==> config.mk <==
export PLATFORM = asap7
export DESIGN_NAME = teller_dispatcher
export DESIGN_NICKNAME = d
export VERILOG_FILES = /design/src/rtl/teller_dispatcher.sv
export SDC_FILE = /design/constraint.sdc
export NUM_CORES = 1
export LEC_CHECK = 0
export ABC_AREA = 1
export CAP_MARGIN = 20
export CELL_PAD_IN_SITES_DETAIL_PLACEMENT = 1
export CELL_PAD_IN_SITES_GLOBAL_PLACEMENT = 2
export CORE_MARGIN = 2
export CORE_UTILIZATION = 40
export CORNER = BC
export CTS_CLUSTER_DIAMETER = 10
export DETAILED_ROUTE_END_ITERATION = 10
export DONT_BUFFER_PORTS = 1
export GPL_TIMING_DRIVEN = 1
export PLACE_DENSITY = 0.79
export SYNTH_ARGS = -nofsm -noshare
export SYNTH_HDL_FRONTEND = slang
export SYNTH_SLANG_ARGS = --single-unit
export TNS_END_PERCENT = 100
==> constraint.sdc <==
# times in ps, capacitances in fF
create_clock -name i_clk -period 280 [get_ports i_clk]
set_clock_uncertainty 20 [all_clocks]
set_input_delay 0 -clock i_clk [delete_from_list [all_inputs] [get_ports i_clk]]
set_output_delay 0 -clock i_clk [all_outputs]
set_load 0.5 [all_outputs]
==> src/rtl/teller_dispatcher.sv <==
// Teller-side dispatcher for the bank queue: issues tickets on entry,
// calls tickets in order on teller request, and flags customers who do
// not reach the counter in time.
module teller_dispatcher #(
  parameter int CAP      = 7,  // max waiting customers (1..7)
  parameter int TIMEOUT  = 8,  // CALL cycles allowed before no-show (2..15)
  parameter int SVC_TIME = 3,  // service time units per customer
  parameter int TCOUT    = 1   // active tellers (>=1)
) (
  input  logic       i_clk,
  input  logic       i_rst_n,
  input  logic       i_join,
  input  logic       i_next_req,
  input  logic       i_arrived,
  output logic       o_call_valid,
  output logic [2:0] o_call_ticket,
  output logic       o_busy,
  output logic       o_noshow,
  output logic [2:0] o_qcount,
  output logic       o_full,
  output logic       o_empty,
  output logic [4:0] o_wtime
);

  localparam logic [2:0] CAP_Q = 3'(CAP);
  localparam logic [3:0] T_LAST = 4'(TIMEOUT - 1);

  // Wait estimate per possible queue depth, resolved at elaboration so the
  // runtime path is a plain 8-entry lookup on the registered count.
  function automatic logic [7:0][4:0] build_wtab();
    logic [7:0][4:0] t;
    int w;
    for (int q = 0; q < 8; q++) begin
      w = SVC_TIME * ((q + TCOUT - 1) / TCOUT);
      t[q] = (w > 31) ? 5'd31 : 5'(w);
    end
    return t;
  endfunction

  localparam logic [7:0][4:0] WTAB = build_wtab();

  typedef enum logic [1:0] {
    S_IDLE  = 2'd0,
    S_CALL  = 2'd1,
    S_SERVE = 2'd2
  } state_t;

  state_t     r_state, w_state_nxt;
  logic [2:0] r_head, r_tail, r_qcount, r_ticket;
  logic [3:0] r_timer;
  logic       r_noshow;
  logic       w_dispatch, w_timeout, w_join_ok, w_empty, w_full;

  assign w_empty   = (r_qcount == 3'd0);
  assign w_full    = (r_qcount == CAP_Q);
  // A dispatch frees a slot in the same cycle, so a join is never lost then.
  assign w_join_ok = i_join && (!w_full || w_dispatch);

  // Next-state decode; dispatch marks every entry into CALL.
  always_comb begin
    w_state_nxt = r_state;
    w_dispatch  = 1'b0;
    w_timeout   = 1'b0;
    case (r_state)
      S_IDLE: begin
        if (i_next_req && !w_empty) begin
          w_state_nxt = S_CALL;
          w_dispatch  = 1'b1;
        end
      end
      S_CALL: begin
        if (i_arrived) begin
          w_state_nxt = S_SERVE;
        end else if (r_timer == T_LAST) begin
          w_state_nxt = S_IDLE;
          w_timeout   = 1'b1;
        end
      end
      S_SERVE: begin
        if (i_next_req) begin
          if (!w_empty) begin
            w_state_nxt = S_CALL;
            w_dispatch  = 1'b1;
          end else begin
            w_state_nxt = S_IDLE;
          end
        end
      end
      default: w_state_nxt = S_IDLE;
    endcase
  end

  // State register.
  always_ff @(posedge i_clk or negedge i_rst_n) begin
    if (!i_rst_n) r_state <= S_IDLE;
    else          r_state <= w_state_nxt;
  end

  // Ticket pointers, waiting count, call timer and no-show pulse.
  always_ff @(posedge i_clk or negedge i_rst_n) begin
    if (!i_rst_n) begin
      r_head   <= 3'd0;
      r_tail   <= 3'd0;
      r_qcount <= 3'd0;
      r_ticket <= 3'd0;
      r_timer  <= 4'd0;
      r_noshow <= 1'b0;
    end else begin
      r_noshow <= w_timeout;
      if (w_join_ok) r_tail <= r_tail + 3'd1;
      if (w_dispatch) begin
        r_ticket <= r_head;
        r_head   <= r_head + 3'd1;
        r_timer  <= 4'd0;
      end else if (r_state == S_CALL && !i_arrived && !w_timeout) begin
        r_timer <= r_timer + 4'd1;
      end
      case ({w_join_ok, w_dispatch})
        2'b10:   r_qcount <= r_qcount + 3'd1;
        2'b01:   r_qcount <= r_qcount - 3'd1;
        default: r_qcount <= r_qcount;
      endcase
    end
  end

  assign o_call_valid  = (r_state == S_CALL);
  assign o_busy        = (r_state == S_SERVE);
  assign o_call_ticket = r_ticket;
  assign o_noshow      = r_noshow;
  assign o_qcount      = r_qcount;
  assign o_full        = w_full;
  assign o_empty       = w_empty;
  assign o_wtime       = WTAB[r_qcount];

endmodule

; Word-level counts from Yosys, hierarchy flattened
; Memories as Yosys holds them, arrays and structs flattened.
; Cells that the tools add are included.
[classes]
n_addsub = 4
n_lt_le_gt_ge = 1
n_eq_ne = 9
n_mux = 17
reduce_logical = 14
[ops]
columns = operator, count
row1 = $mux W2, 4
row2 = $mux W4, 2
row3 = $mux W1, 7
row4 = $add A3 B1 Y3 const B, 2
row5 = $pmux W2 S3, 1
row6 = $pmux W3 S2, 1
row7 = $mux W5, 1
row8 = $add A4 B1 Y4 const B, 1
row9 = $eq A2 B1 Y1 const B, 2
row10 = $eq A2 B2 Y1 const B, 2
row11 = $eq A4 B3 Y1 const B, 1
row12 = $logic_and A1 B1 Y1, 4
row13 = $logic_not A1 Y1, 4
row14 = $lt A3 B4 Y1 const B, 1
row15 = $ne A2 B2 Y1 const B, 2
row16 = $reduce_bool A2 Y1, 2
row17 = $eq A3 B3 Y1 const B, 1
row18 = $logic_not A3 Y1, 1
row19 = $ne A3 B2 Y1 const B, 1
row20 = $reduce_and A3 Y1, 1
row21 = $sub A3 B1 Y3 const B, 1
row22 = $logic_not A2 Y1, 1
row23 = $pmux W1 S2, 1
row24 = $logic_or A1 B1 Y1, 1
[totals]
ff_bits = 16
rom_bits = 40
output_inout_bits = 16
word_cells = 52
mem_count = 1
[memory_table]
columns = name, depth, word_bits, rd, rd_ports_with_merged_regs, write_ports, line
row1 = (name not given), 8, 5, 1, 0, 0, 133  ; assign o_wtime = WTAB[r_qcount];

; Depth between registers and ports, before layout
; Gate-level depths: netlist of run 1.
[logic_depth]
ltp_word = 9
mapped_depth = 8
depth_no_buf = 7

; Worst setup path after synthesis of run 1
; No wires, ideal clock.
[synth_timing]
path_kind = reg2reg
from = register r_qcount[2] (netlist: o_qcount[2])
to = register r_timer[0]
setup_ps = 15.2
arrival_time_ps = 147.7
required_time_ps = 244.8
path_slack_ps = 97.1
stages_incl_launch_ff = 7
path_cell_list = DFFASRHQNx1 -> INVx3 -> OAI21x1 -> NOR2x2 -> BUFx6f -> AO21x1 -> AOI21x1
[synth_between]
elab_chain_len = 6
[synth_rtl]
columns = item, line
row1 = from (decl), 49  ; logic [2:0] r_head, r_tail, r_qcount, r_ticket;
row2 = from (signal assigned), 119  ; 2'b10: r_qcount <= r_qcount + 3'd1;
row3 = from (signal assigned), 120  ; 2'b01: r_qcount <= r_qcount - 3'd1;
row4 = from (signal assigned), 121  ; default: r_qcount <= r_qcount;
row5 = $logic_not A3 Y1 (*), 54  ; assign w_empty = (r_qcount == 3'd0);
row6 = $logic_not A1 Y1, n/a
row7 = $logic_and A1 B1 Y1, 66  ; if (i_next_req && !w_empty) begin
row8 = $mux W1, 66
row9 = $pmux W1 S2 (*), 64  ; case (r_state)
row10 = $mux W4 or $reduce_bool A2 Y1 (tied branches), n/a
row11 = to (signal assigned), 116  ; r_timer <= r_timer + 4'd1;
row12 = to (decl), 50  ; logic [3:0] r_timer;
; Every way passes the cells marked *; elsewhere a longest branch is shown, timed or not.
; A chain may end at the register's enable or synchronous reset.

; Worst setup path in the final report of run 1
[layout_timing]
from = register r_qcount[0] (netlist: o_qcount[0])
to = register r_qcount[2] (netlist: o_qcount[2])
[layout_between]
elab_chain_len = 9
[layout_rtl]
columns = item, line
row1 = $logic_not A3 Y1, 54
row2 = $logic_not A1 Y1, n/a
row3 = $logic_and A1 B1 Y1, 66
row4 = $mux W1, 66
row5 = $pmux W1 S2, 64
row6 = $logic_or A1 B1 Y1, 57  ; assign w_join_ok = i_join && (!w_full || w_dispatch);
row7 = $logic_and A1 B1 Y1, 57
row8 = $eq A2 B1 Y1 or $eq A2 B2 Y1 (tied branches), 118  ; case ({w_join_ok, w_dispatch})
row9 = $pmux W3 S2 or $reduce_bool A2 Y1 (tied branches), n/a
; Parallel ways exist; a longest one is shown, timed or not.

==> results of run 1 <==
-- per-stage QoR --
step | hold slack [ps] | total power, mW | std cells
finish | 0.6248 | 0.4467 | 181
global route | 2.731 | 0.4674 | 181
CTS | 0.3373 | 0.4504 | 181
detailed placement | -36.48 | 0.3843 | 153
global placement | -36.43 | 0.3812 | 153
floorplan | -36.90 | 0.3828 | 115
-- sequential cells by signal (all words and copies together), names as in the netlist --
name	count
o_call_ticket	3
o_noshow	1
o_qcount	3
r_head	3
r_state	2
r_timer	4
-- cell usage in the layout, fill, tap and decap left out, drive strengths merged --
cell type and instances:
AOI21 6, OA21 1, INV 23, NAND2 10
DFFASRHQN 16, AO21 5, AND2 3, NOR3 2
TIEHI 16, OR2 2, BUF 28, XNOR2 1
AND3 1, OAI21 4, NOR2 15, XOR2 4
AOI22 1, AO22 1
-- worst max path at each step --
stage	from	to	cells after the start
finish	o_qcount[0]	o_qcount[2]	9
global route	o_qcount[0]	o_qcount[2]	9
CTS	o_qcount[0]	o_qcount[2]	9
detailed placement	o_qcount[0]	o_call_ticket[1]	6
global placement	o_qcount[0]	o_call_ticket[1]	6
floorplan	o_qcount[2]	r_timer[0]	6
-- worst max-delay path, delay by kind of cell (launching register included) --
kind / cells / cell delay [ps]
AOI/OAI and AO/OA: 2 / 30
buffers and inverters: 3 / 45
DFF: 1 / 65
and+or+nand+nor: 4 / 60
-- cells by family after synthesis --
logic type | synth area share [%]
compound gates | 14.56
xor+xnor | 5.889
buf+inv | 11.56
flops | 44.54
other cells | 0.3212
simple gates | 23.13
-- where the power goes --
part           leakage (nW)  internal (mW)  switching (mW)
Sequential             1.80          0.127          0.0409
Clock                 0.130         0.0146          0.0256
Combinational          5.71          0.115           0.123
Total                  7.65          0.257           0.190
-- per-layer routing --
metal | wire, um | part of all wire (%) | up-vias | GRT usage (%)
M1 | - | - | 357 | -
M2 | 94 | 35 | 479 | 6.884
M3 | 137 | 51 | 39 | 7.463
M4 | 29 | 11 | 12 | 2.063
M5 | 7 | 2.6 | 0 | 0.9232
M6 | 0 | 0 | 0 | 0
M7 | 0 | 0 | - | 0
-- area by class of cell --
cell class / count / area [um^2] / share of cell area (%)
sequential: 16 / 6.065 / 35.62
inverter: 23 / 1.064 / 6.250
tap: 42 / 1.225 / 7.192
timing repair buffer: 25 / 1.823 / 10.70
clock buffer: 3 / 0.2187 / 1.284
multi-input combinational: 56 / 5.934 / 34.85
tie: 16 / 0.6998 / 4.110
==> metrics.csv, run 1 <==
stage;metric;value;unit
detailed_routing;DR vias;887;
grt;first-pass GRT wire length;448;um
worst_setup_path;r2r startpoint;o_qcount[0];
placed_design;Final HPWL DP;196.1;um
worst_setup_path;FF-to-FF setup slack;45;ps
timing;PnR worst setup slack;45.29;ps
clock_network;Clk Tree Root Cell;BUFx2;
worst_setup_path;startpoint types;flip-flop;
timing;period utilisation layout;83.83;%
synth;Post-synth top flop;DFFASRHQNx1;
final_layout;layout cell share with drive strength beyond 1;31.65;%
placed_design;routability cong.;0.4668;
synth;Post-synth top cells;INVx1, DFFASRHQNx1, NOR2x1;
floorplan;Die Y;9.834;um
clock_network;# Post-CTS Setup Buffers;0;
min_path;Tightest Hold Check Type;input port to flip-flop;
synth;Synth warnings;1;
worst_setup_path;Critical Path RT;278;ps
clock_network;clock slew at reported path FFs;20;ps
timing;Final Hold Viols;0;
worst_setup_path;worst-case reg-to-reg path depth;9;
synth;most frequent cell after synthesis;INVx1;
worst_setup_path;Crit Reg-Reg Endpoint;o_qcount[2];
clock_network;CTS tree;done;
grt;grt total ovfl;0;
final_layout;Final #Nets;146;
worst_setup_path;crit-path cells;NAND2x2, OAI21x1, NOR2x2, NAND2x1, BUFx2, NOR2x1, BUFx2, AOI21x1, BUFx2;
synth;synth unique cells;23;
synth;sequential-to-total area share from yosys stat;44.54;%
detailed_routing;routed wire length;268;um
timing;Worst Tran Pin Value;55.56;ps
run_status;status;finished clean;
detailed_routing;ANT nets after route;0;
detailed_routing;vias per inst;4.901;
timing;Setup Viol. Count Final;0;
timing;post-layout minimum cycle time;234.7;ps
floorplan;initial core utilization;41.57;%
final_layout;filler cell count;242;
placed_design;pre-CTS setup slack;73.45;ps
worst_setup_path;critical path arrival;233;ps
clock_network;clk buf depth;2;
synth;dominant cell type by area after synthesis;DFFASRHQNx1;
min_path;hold_sp;i_next_req;
worst_setup_path;CP peak stage delay;65;ps
worst_setup_path;Crit Path Max Fanout;12;
grt;vias in the first global route;916;
final_layout;ANT cells;0;
detailed_routing;1st-iter DRT viols;17;
placed_design;count of input and output buffers;0;
worst_setup_path;CP dominant cell by count;BUFx2;
synth;top cell type's share of synthesized area;44.54;%
clock_network;clock sink count;16;
timing;setup TNS;0;ps
job;max-cap viol count;0;
detailed_routing;wire per inst;1.481;um
floorplan;die area;96.71;um^2
worst_setup_path;Setup Crit Path Kind;flip-flop to flip-flop;
power;LEAKAGE;7.647;nW
detailed_routing;TritonRoute pass-1 iters;2;
worst_setup_path;Setup crit end kind;flip-flop;
final_layout;Layout Utilization;51.98;%
grt;total track usage;3.559;%
synth;Post-Synthesis Mean Instance Area;0.1362;um^2
grt;pin count of the biggest net entering global routing;17;
final_layout;Area Overhead vs Synth;25.05;%
clock_network;H-tree Lvls;1;
detailed_routing;DRC viols;0;
floorplan;core area;32.76;um^2
worst_setup_path;Crit-path slowest cell;DFFASRHQNx1;
power;Peak VDD IR;10.43;mV
floorplan;die span in x;9.834;um
clock_network;# resized after CTS;0;
min_path;worst hold endpoint;o_call_ticket[0];
clock_network;hold buffer count at cts;25;
timing;unrepaired setup endpoints after global routing;no;
timing;max-slew violations;0;
clock_network;TritonCTS buffer count;3;
power;Power Dens Cells;26230;nW/um^2
synth;synthesized area;13.62;um^2
floorplan;I/O Pins;21;
synth;asr flop ratio synth;100.0;%
synth;FF+latch count, synth;16;
timing;slew margin rel.;82.64;%
synth;Syn Inst Count;100;
synth;top post-synthesis cells by area;DFFASRHQNx1, NOR2x1, INVx1;
min_path;hold path depth;5;
floorplan;row count;21;
final_layout;final instance area;17.03;um^2
timing;Max Fclk;4261;MHz
placed_design;placed cell areas;14.99;um^2
clock_network;worst skew pair latency;31;ps
(Power assumes the default switching activity.)
==> run 2, diff against run 1 <==
--- a/config.mk
+++ b/config.mk
@@ -10,13 +10,13 @@
 export CELL_PAD_IN_SITES_DETAIL_PLACEMENT = 1
 export CELL_PAD_IN_SITES_GLOBAL_PLACEMENT = 2
 export CORE_MARGIN = 2
-export CORE_UTILIZATION = 40
+export CORE_UTILIZATION = 39
 export CORNER = BC
 export CTS_CLUSTER_DIAMETER = 10
 export DETAILED_ROUTE_END_ITERATION = 10
 export DONT_BUFFER_PORTS = 1
 export GPL_TIMING_DRIVEN = 1
-export PLACE_DENSITY = 0.79
+export PLACE_DENSITY = 0.77
 export SYNTH_ARGS = -nofsm -noshare
 export SYNTH_HDL_FRONTEND = slang
 export SYNTH_SLANG_ARGS = --single-unit
==> constraint.sdc (replaced) <==
# times in ps, capacitances in fF
create_clock -name i_clk -period 220 [get_ports i_clk]
set_clock_uncertainty 20 [all_clocks]
set_input_delay 0 -clock i_clk [delete_from_list [all_inputs] [get_ports i_clk]]
set_output_delay 0 -clock i_clk [all_outputs]
set_load 0.5 [all_outputs]
==> metrics.csv, run 2 (synthesis gave the netlist of run 1 again) <==
stage;metric;value;unit
clock_network;H-tree Lvls;1;
job;max-cap viol count;0;
timing;Max Fclk;4888;MHz
floorplan;I/O Pins;21;
grt;first-pass GRT wire length;444;um
detailed_routing;Detail Route M3 WL;141;um
worst_setup_path;startpoint types;flip-flop;
placed_design;routability cong.;0.4814;
detailed_routing;M4 routed WL;19;um
run_status;status;finished clean;
worst_setup_path;Critical Path RT;221;ps
power;Peak VDD IR;14.97;mV
detailed_routing;DRC viols;0;
timing;setup TNS;0;ps
detailed_routing;ANT nets after route;0;
clock_network;clock sink count;16;
timing;max-slew violations;0;
final_layout;Largest Register;r_timer;
detailed_routing;DR vias;931;
timing;Final Hold Viols;0;
detailed_routing;TritonRoute pass-1 iters;2;
clock_network;worst skew pair latency;32;ps
final_layout;Layout Utilization;53.26;%
grt;grt total ovfl;0;
detailed_routing;routed wire length;276;um
final_layout;layout cell share with drive strength beyond 1;34.93;%
power;Power Dens Cells;33760;nW/um^2
power;sw frac;41.54;%
final_layout;final instance area;17.61;um^2
final_layout;Area Overhead vs Synth;29.33;%
grt;pin count of the biggest net entering global routing;17;
timing;period utilisation layout;92.98;%
worst_setup_path;Crit Path Max Fanout;5;
timing;unrepaired setup endpoints after global routing;no;
clock_network;CTS tree;done;
floorplan;die area;98.19;um^2
detailed_routing;vias per inst;4.952;
final_layout;ANT cells;0;
placed_design;count of input and output buffers;0;
power;Seq pwr share;33.5;%
clock_network;# resized after CTS;0;
final_layout;Final #Nets;153;
worst_setup_path;critical path arrival;206;ps
power;LEAKAGE;8.063;nW
detailed_routing;1st-iter DRT viols;21;
power;Sw Pwr;247.0;uW
clock_network;clock slew at reported path FFs;20;ps
grt;total track usage;3.502;%
detailed_routing;routed length on M2;100;um
placed_design;Final HPWL DP;196.4;um
power;Power, Total;594.6;uW
floorplan;Die Y;9.909;um
worst_setup_path;FF-to-FF setup slack;15;ps
worst_setup_path;r2r startpoint;o_qcount[0];
floorplan;row count;21;
clock_network;TritonCTS buffer count;3;
floorplan;core area;33.07;um^2
timing;Worst Tran Pin Value;56.96;ps
power;Clk pwr share;8.8;%
power;Combinational Power Share;57.6;%
final_layout;max reg flops;4;
clock_network;clk buf depth;2;
worst_setup_path;Setup crit end kind;flip-flop;
detailed_routing;wire per inst;1.468;um
final_layout;filler cell count;261;
floorplan;initial core utilization;41.18;%
power;internal power;347.6;uW
grt;vias in the first global route;955;
final_layout;commonest non-fill, non-tap cell in the layout;BUFx2;
final_layout;most frequent cells in the layout;BUFx2, INVx1, DFFASRHQNx1, TIEHIx1, NOR2x1;
min_path;Tightest Hold Check Type;input port to async pin;
timing;Setup Viol. Count Final;0;
timing;slew margin rel.;82.20;%
timing;post-layout minimum cycle time;204.6;ps
floorplan;die span in x;9.909;um
worst_setup_path;Setup Crit Path Kind;flip-flop to flip-flop;
placed_design;placed cell areas;15.25;um^2
clock_network;Clk Tree Root Cell;BUFx2;
worst_setup_path;CP Launch Point;o_qcount[0];
run 2: cell count changes in the layout (fill, tap and decap cells not counted):
cell and change:
BUFx2 +2, BUFx3 +5
run 2: power by group through the flow:
| stage | clock [mW] | combinational [mW] | sequential, mW |
|---|---|---|---|
| floorplan | 0 | 0.290 | 0.197 |
| global placement | 0 | 0.298 | 0.202 |
| detailed placement | 0 | 0.302 | 0.203 |
| CTS | 0.0543 | 0.341 | 0.200 |
| global route | 0.0556 | 0.363 | 0.203 |
| finish | 0.0526 | 0.343 | 0.199 |
run 2: worst paths after layout:
path                            depth (start not counted)          endpoint
max in group asynchronous                               6         r_head[2]
worst max-delay path                                    8       o_qcount[0]
min in group i_clk                                      6        r_state[1]
worst min-delay path                                    6       o_qcount[2]
worst min register to register                          1  o_call_ticket[0]
worst max register to register                          8       o_qcount[0]
run 2: area by class of cell:
| cell class | instances | area, um^2 | area share (%) |
|---|---|---|---|
| tie cells | 16 | 0.6998 | 3.974 |
| inverters | 23 | 1.064 | 6.043 |
| repair buffers | 32 | 2.406 | 13.66 |
| clock buffers | 3 | 0.2187 | 1.242 |
| multi-input cells | 56 | 5.934 | 33.69 |
| flip-flops and latches | 16 | 6.065 | 34.44 |
| well taps | 42 | 1.225 | 6.954 |
run 2: layer usage:
layer	global-route usage [%]	share of wire [%]
M7	0	0
M3	7.707	51
M6	0	0
M4	1.475	6.9
M5	1.459	5.1
M2	6.361	36
run 2: repair_timing:
item,CTS,global route
setup buffers,0,2
hold endpoints to repair,32,0
endpoints found under the setup margin,0,1
hold buffers,27,0
run 2: per-stage QoR:
stage / hold slack, ps / setup slack (ps) / std cells
after floorplan: -36.90 / 37.12 / 115
after global placement: -36.43 / 29.23 / 156
after detailed placement: -36.48 / 28.18 / 156
after CTS: 4.830 / 5.056 / 186
after global routing: 9.543 / 9.787 / 188
final: 7.195 / 15.44 / 188
run 2: worst max-delay path, stage by stage (launching register included):
cell and delay, ps:
DFFASRHQNx1 52, BUFx3 22, NOR2x1 16, AOI21x1 13, OAI21x1 11, INVx2 10, BUFx2 17, NOR2x1 8
XOR2x2 24
==> run 3, diff against run 2 <==
--- a/config.mk
+++ b/config.mk
@@ -9,6 +9,7 @@
 export CAP_MARGIN = 20
 export CELL_PAD_IN_SITES_DETAIL_PLACEMENT = 1
 export CELL_PAD_IN_SITES_GLOBAL_PLACEMENT = 2
+export CORE_ASPECT_RATIO = 1.25
 export CORE_MARGIN = 2
 export CORE_UTILIZATION = 39
 export CORNER = BC
==> metrics.csv, run 3 (synthesis gave the netlist of run 1 again) <==
stage;metric;value;unit
worst_setup_path;Critical Path RT;221;ps
power;Combinational Power Share;55.1;%
placed_design;routability cong.;0.4792;
power;internal power;370.8;uW
power;Seq pwr share;32.9;%
floorplan;die area;98.48;um^2
final_layout;final instance area;17.92;um^2
power;Peak VDD IR;13.98;mV
timing;period utilisation layout;95.83;%
floorplan;row count;23;
power;Power, Total;619.8;uW
timing;PnR worst setup slack;9.178;ps
detailed_routing;DR vias;938;
final_layout;max reg flops;4;
clock_network;H-tree Lvls;1;
final_layout;layout cell share with drive strength beyond 1;35.37;%
clock_network;Clk Tree Root Cell;BUFx2;
timing;setup TNS;0;ps
grt;pin count of the biggest net entering global routing;17;
worst_setup_path;Crit-path slowest cell;DFFASRHQNx1;
timing;Setup Viol. Count Final;0;
min_path;Tightest Hold Check Type;input port to flip-flop;
grt;total track usage;3.483;%
floorplan;core area;32.19;um^2
floorplan;die span in x;9.285;um
detailed_routing;vias per inst;4.860;
worst_setup_path;startpoint types;flip-flop;
final_layout;commonest non-fill, non-tap cell in the layout;BUFx2;
power;sw frac;40.18;%
worst_setup_path;Worst path top cell family by delay;flip-flops;
placed_design;Final HPWL DP;197.7;um
detailed_routing;wire per inst;1.409;um
power;Clk pwr share;12.0;%
floorplan;Die Y;10.61;um
power;LEAKAGE;8.230;nW
timing;unrepaired setup endpoints after global routing;no;
grt;grt total ovfl;0;
detailed_routing;ANT nets after route;0;
power;Power Dens Cells;34590;nW/um^2
final_layout;Area Overhead vs Synth;31.58;%
worst_setup_path;Setup Crit Path Kind;flip-flop to flip-flop;
worst_setup_path;critical path arrival;212;ps
clock_network;clock sink count;16;
final_layout;Largest Register;r_timer;
run_status;status;finished clean;
worst_setup_path;FF-to-FF setup slack;9;ps
clock_network;clock slew at reported path FFs;21;ps
placed_design;count of input and output buffers;0;
placed_design;placed cell areas;15.28;um^2
job;max-cap viol count;0;
grt;first-pass GRT wire length;437;um
detailed_routing;Detail Route M3 WL;142;um
clock_network;CTS tree;done;
floorplan;initial core utilization;42.30;%
timing;max-slew violations;0;
detailed_routing;routed length on M2;97;um
clock_network;TritonCTS buffer count;3;
timing;Worst Tran Pin Value;53.17;ps
detailed_routing;M4 routed WL;20;um
worst_setup_path;crit-path cells;NAND2x2, OAI21x1, NOR2x2, NAND2x1, BUFx2, NOR2x1, BUFx2, AOI21x1, BUFx2;
timing;post-layout minimum cycle time;210.8;ps
final_layout;ANT cells;0;
worst_setup_path;number of buffers and inverters on the critical path;3;
clock_network;clk buf depth;2;
placed_design;pre-CTS setup slack;23.10;ps
grt;vias in the first global route;925;
power;Sw Pwr;249.0;uW
floorplan;I/O Pins;21;
final_layout;filler cell count;248;
clock_network;worst skew pair latency;33;ps
timing;Final Hold Viols;0;
detailed_routing;DRC viols;0;
worst_setup_path;Setup crit end kind;flip-flop;
timing;Max Fclk;4743;MHz
worst_setup_path;Crit Path Max Fanout;6;
detailed_routing;routed wire length;272;um
worst_setup_path;CP dominant cell by count;BUFx2;
timing;slew margin rel.;83.38;%
detailed_routing;TritonRoute pass-1 iters;2;
final_layout;most frequent cells in the layout;BUFx2, INVx1, DFFASRHQNx1, TIEHIx1, NOR2x1;
worst_setup_path;CP peak stage delay;58;ps
detailed_routing;1st-iter DRT viols;21;
final_layout;Final #Nets;153;
-- run 3: cell types whose count changed in the layout (fill, tap and decap cells not counted) --
cell,before,now
BUFx2,30,29
BUFx8,0,1
BUFx3,5,6
-- run 3: path summary, 6_finish.rpt --
kind | from | endpoint | depth (start not counted)
setup / recovery | o_qcount[0] | o_qcount[2] | 9
hold / removal | i_arrived | r_state[1] | 6
setup reg to reg | o_qcount[0] | o_qcount[2] | 9
hold reg to reg | o_call_ticket[0] | o_call_ticket[0] | 1
max in group asynchronous | i_rst_n | o_qcount[0] | 6
min in group asynchronous | i_rst_n | o_qcount[2] | 6
-- run 3: tightest hold or removal path, cell delays in order --
cell    delay [ps]
BUFx2           11
BUFx2           12
BUFx2           13
BUFx2           13
AO22x1          13
BUFx2           12
-- run 3: area by class of cell --
type / count / area (um^2) / share of cell area [%]
well taps: 46 / 1.341 / 7.486
multi-input cells: 56 / 5.934 / 33.12
flip-flops and latches: 16 / 6.065 / 33.85
repair buffers: 32 / 2.420 / 13.51
tie cells: 16 / 0.6998 / 3.906
clock buffers: 4 / 0.3937 / 2.197
inverters: 23 / 1.064 / 5.940
-- run 3: layer usage --
metal  global-route usage [%]  part of all wire (%)
M2                      6.521                    36
M3                      7.388                    52
M4                      1.544                   7.4
M5                      1.416                   3.7
M6                          0                     0
M7                          0                     0
-- run 3: power by group through the flow --
stage	clock network, mW	logic (mW)	registers (mW)
floorplan	0	0.290	0.197
global placement	0	0.282	0.212
detailed placement	0	0.285	0.213
CTS	0.0759	0.322	0.210
global route	0.0794	0.361	0.207
finish	0.0744	0.342	0.204
-- run 3: repair_timing --
item,in CTS,in global routing
setup buffers,0,4
endpoints found under the setup margin,0,1
hold buffers,26,0
gates resized for setup,0,0
endpoints found under the hold margin,32,0
-- run 3: metrics by stage --
stage | instances | util (%) | hold WS (ps)
after floorplan | 115 | - | -36.90
final | 193 | 55.66 | 7.039
after global routing | 193 | 55.66 | 6.712
after CTS | 189 | 54.57 | 3.993
after detailed placement | 159 | 47.46 | -36.35
after global placement | 159 | 47.46 | -36.39
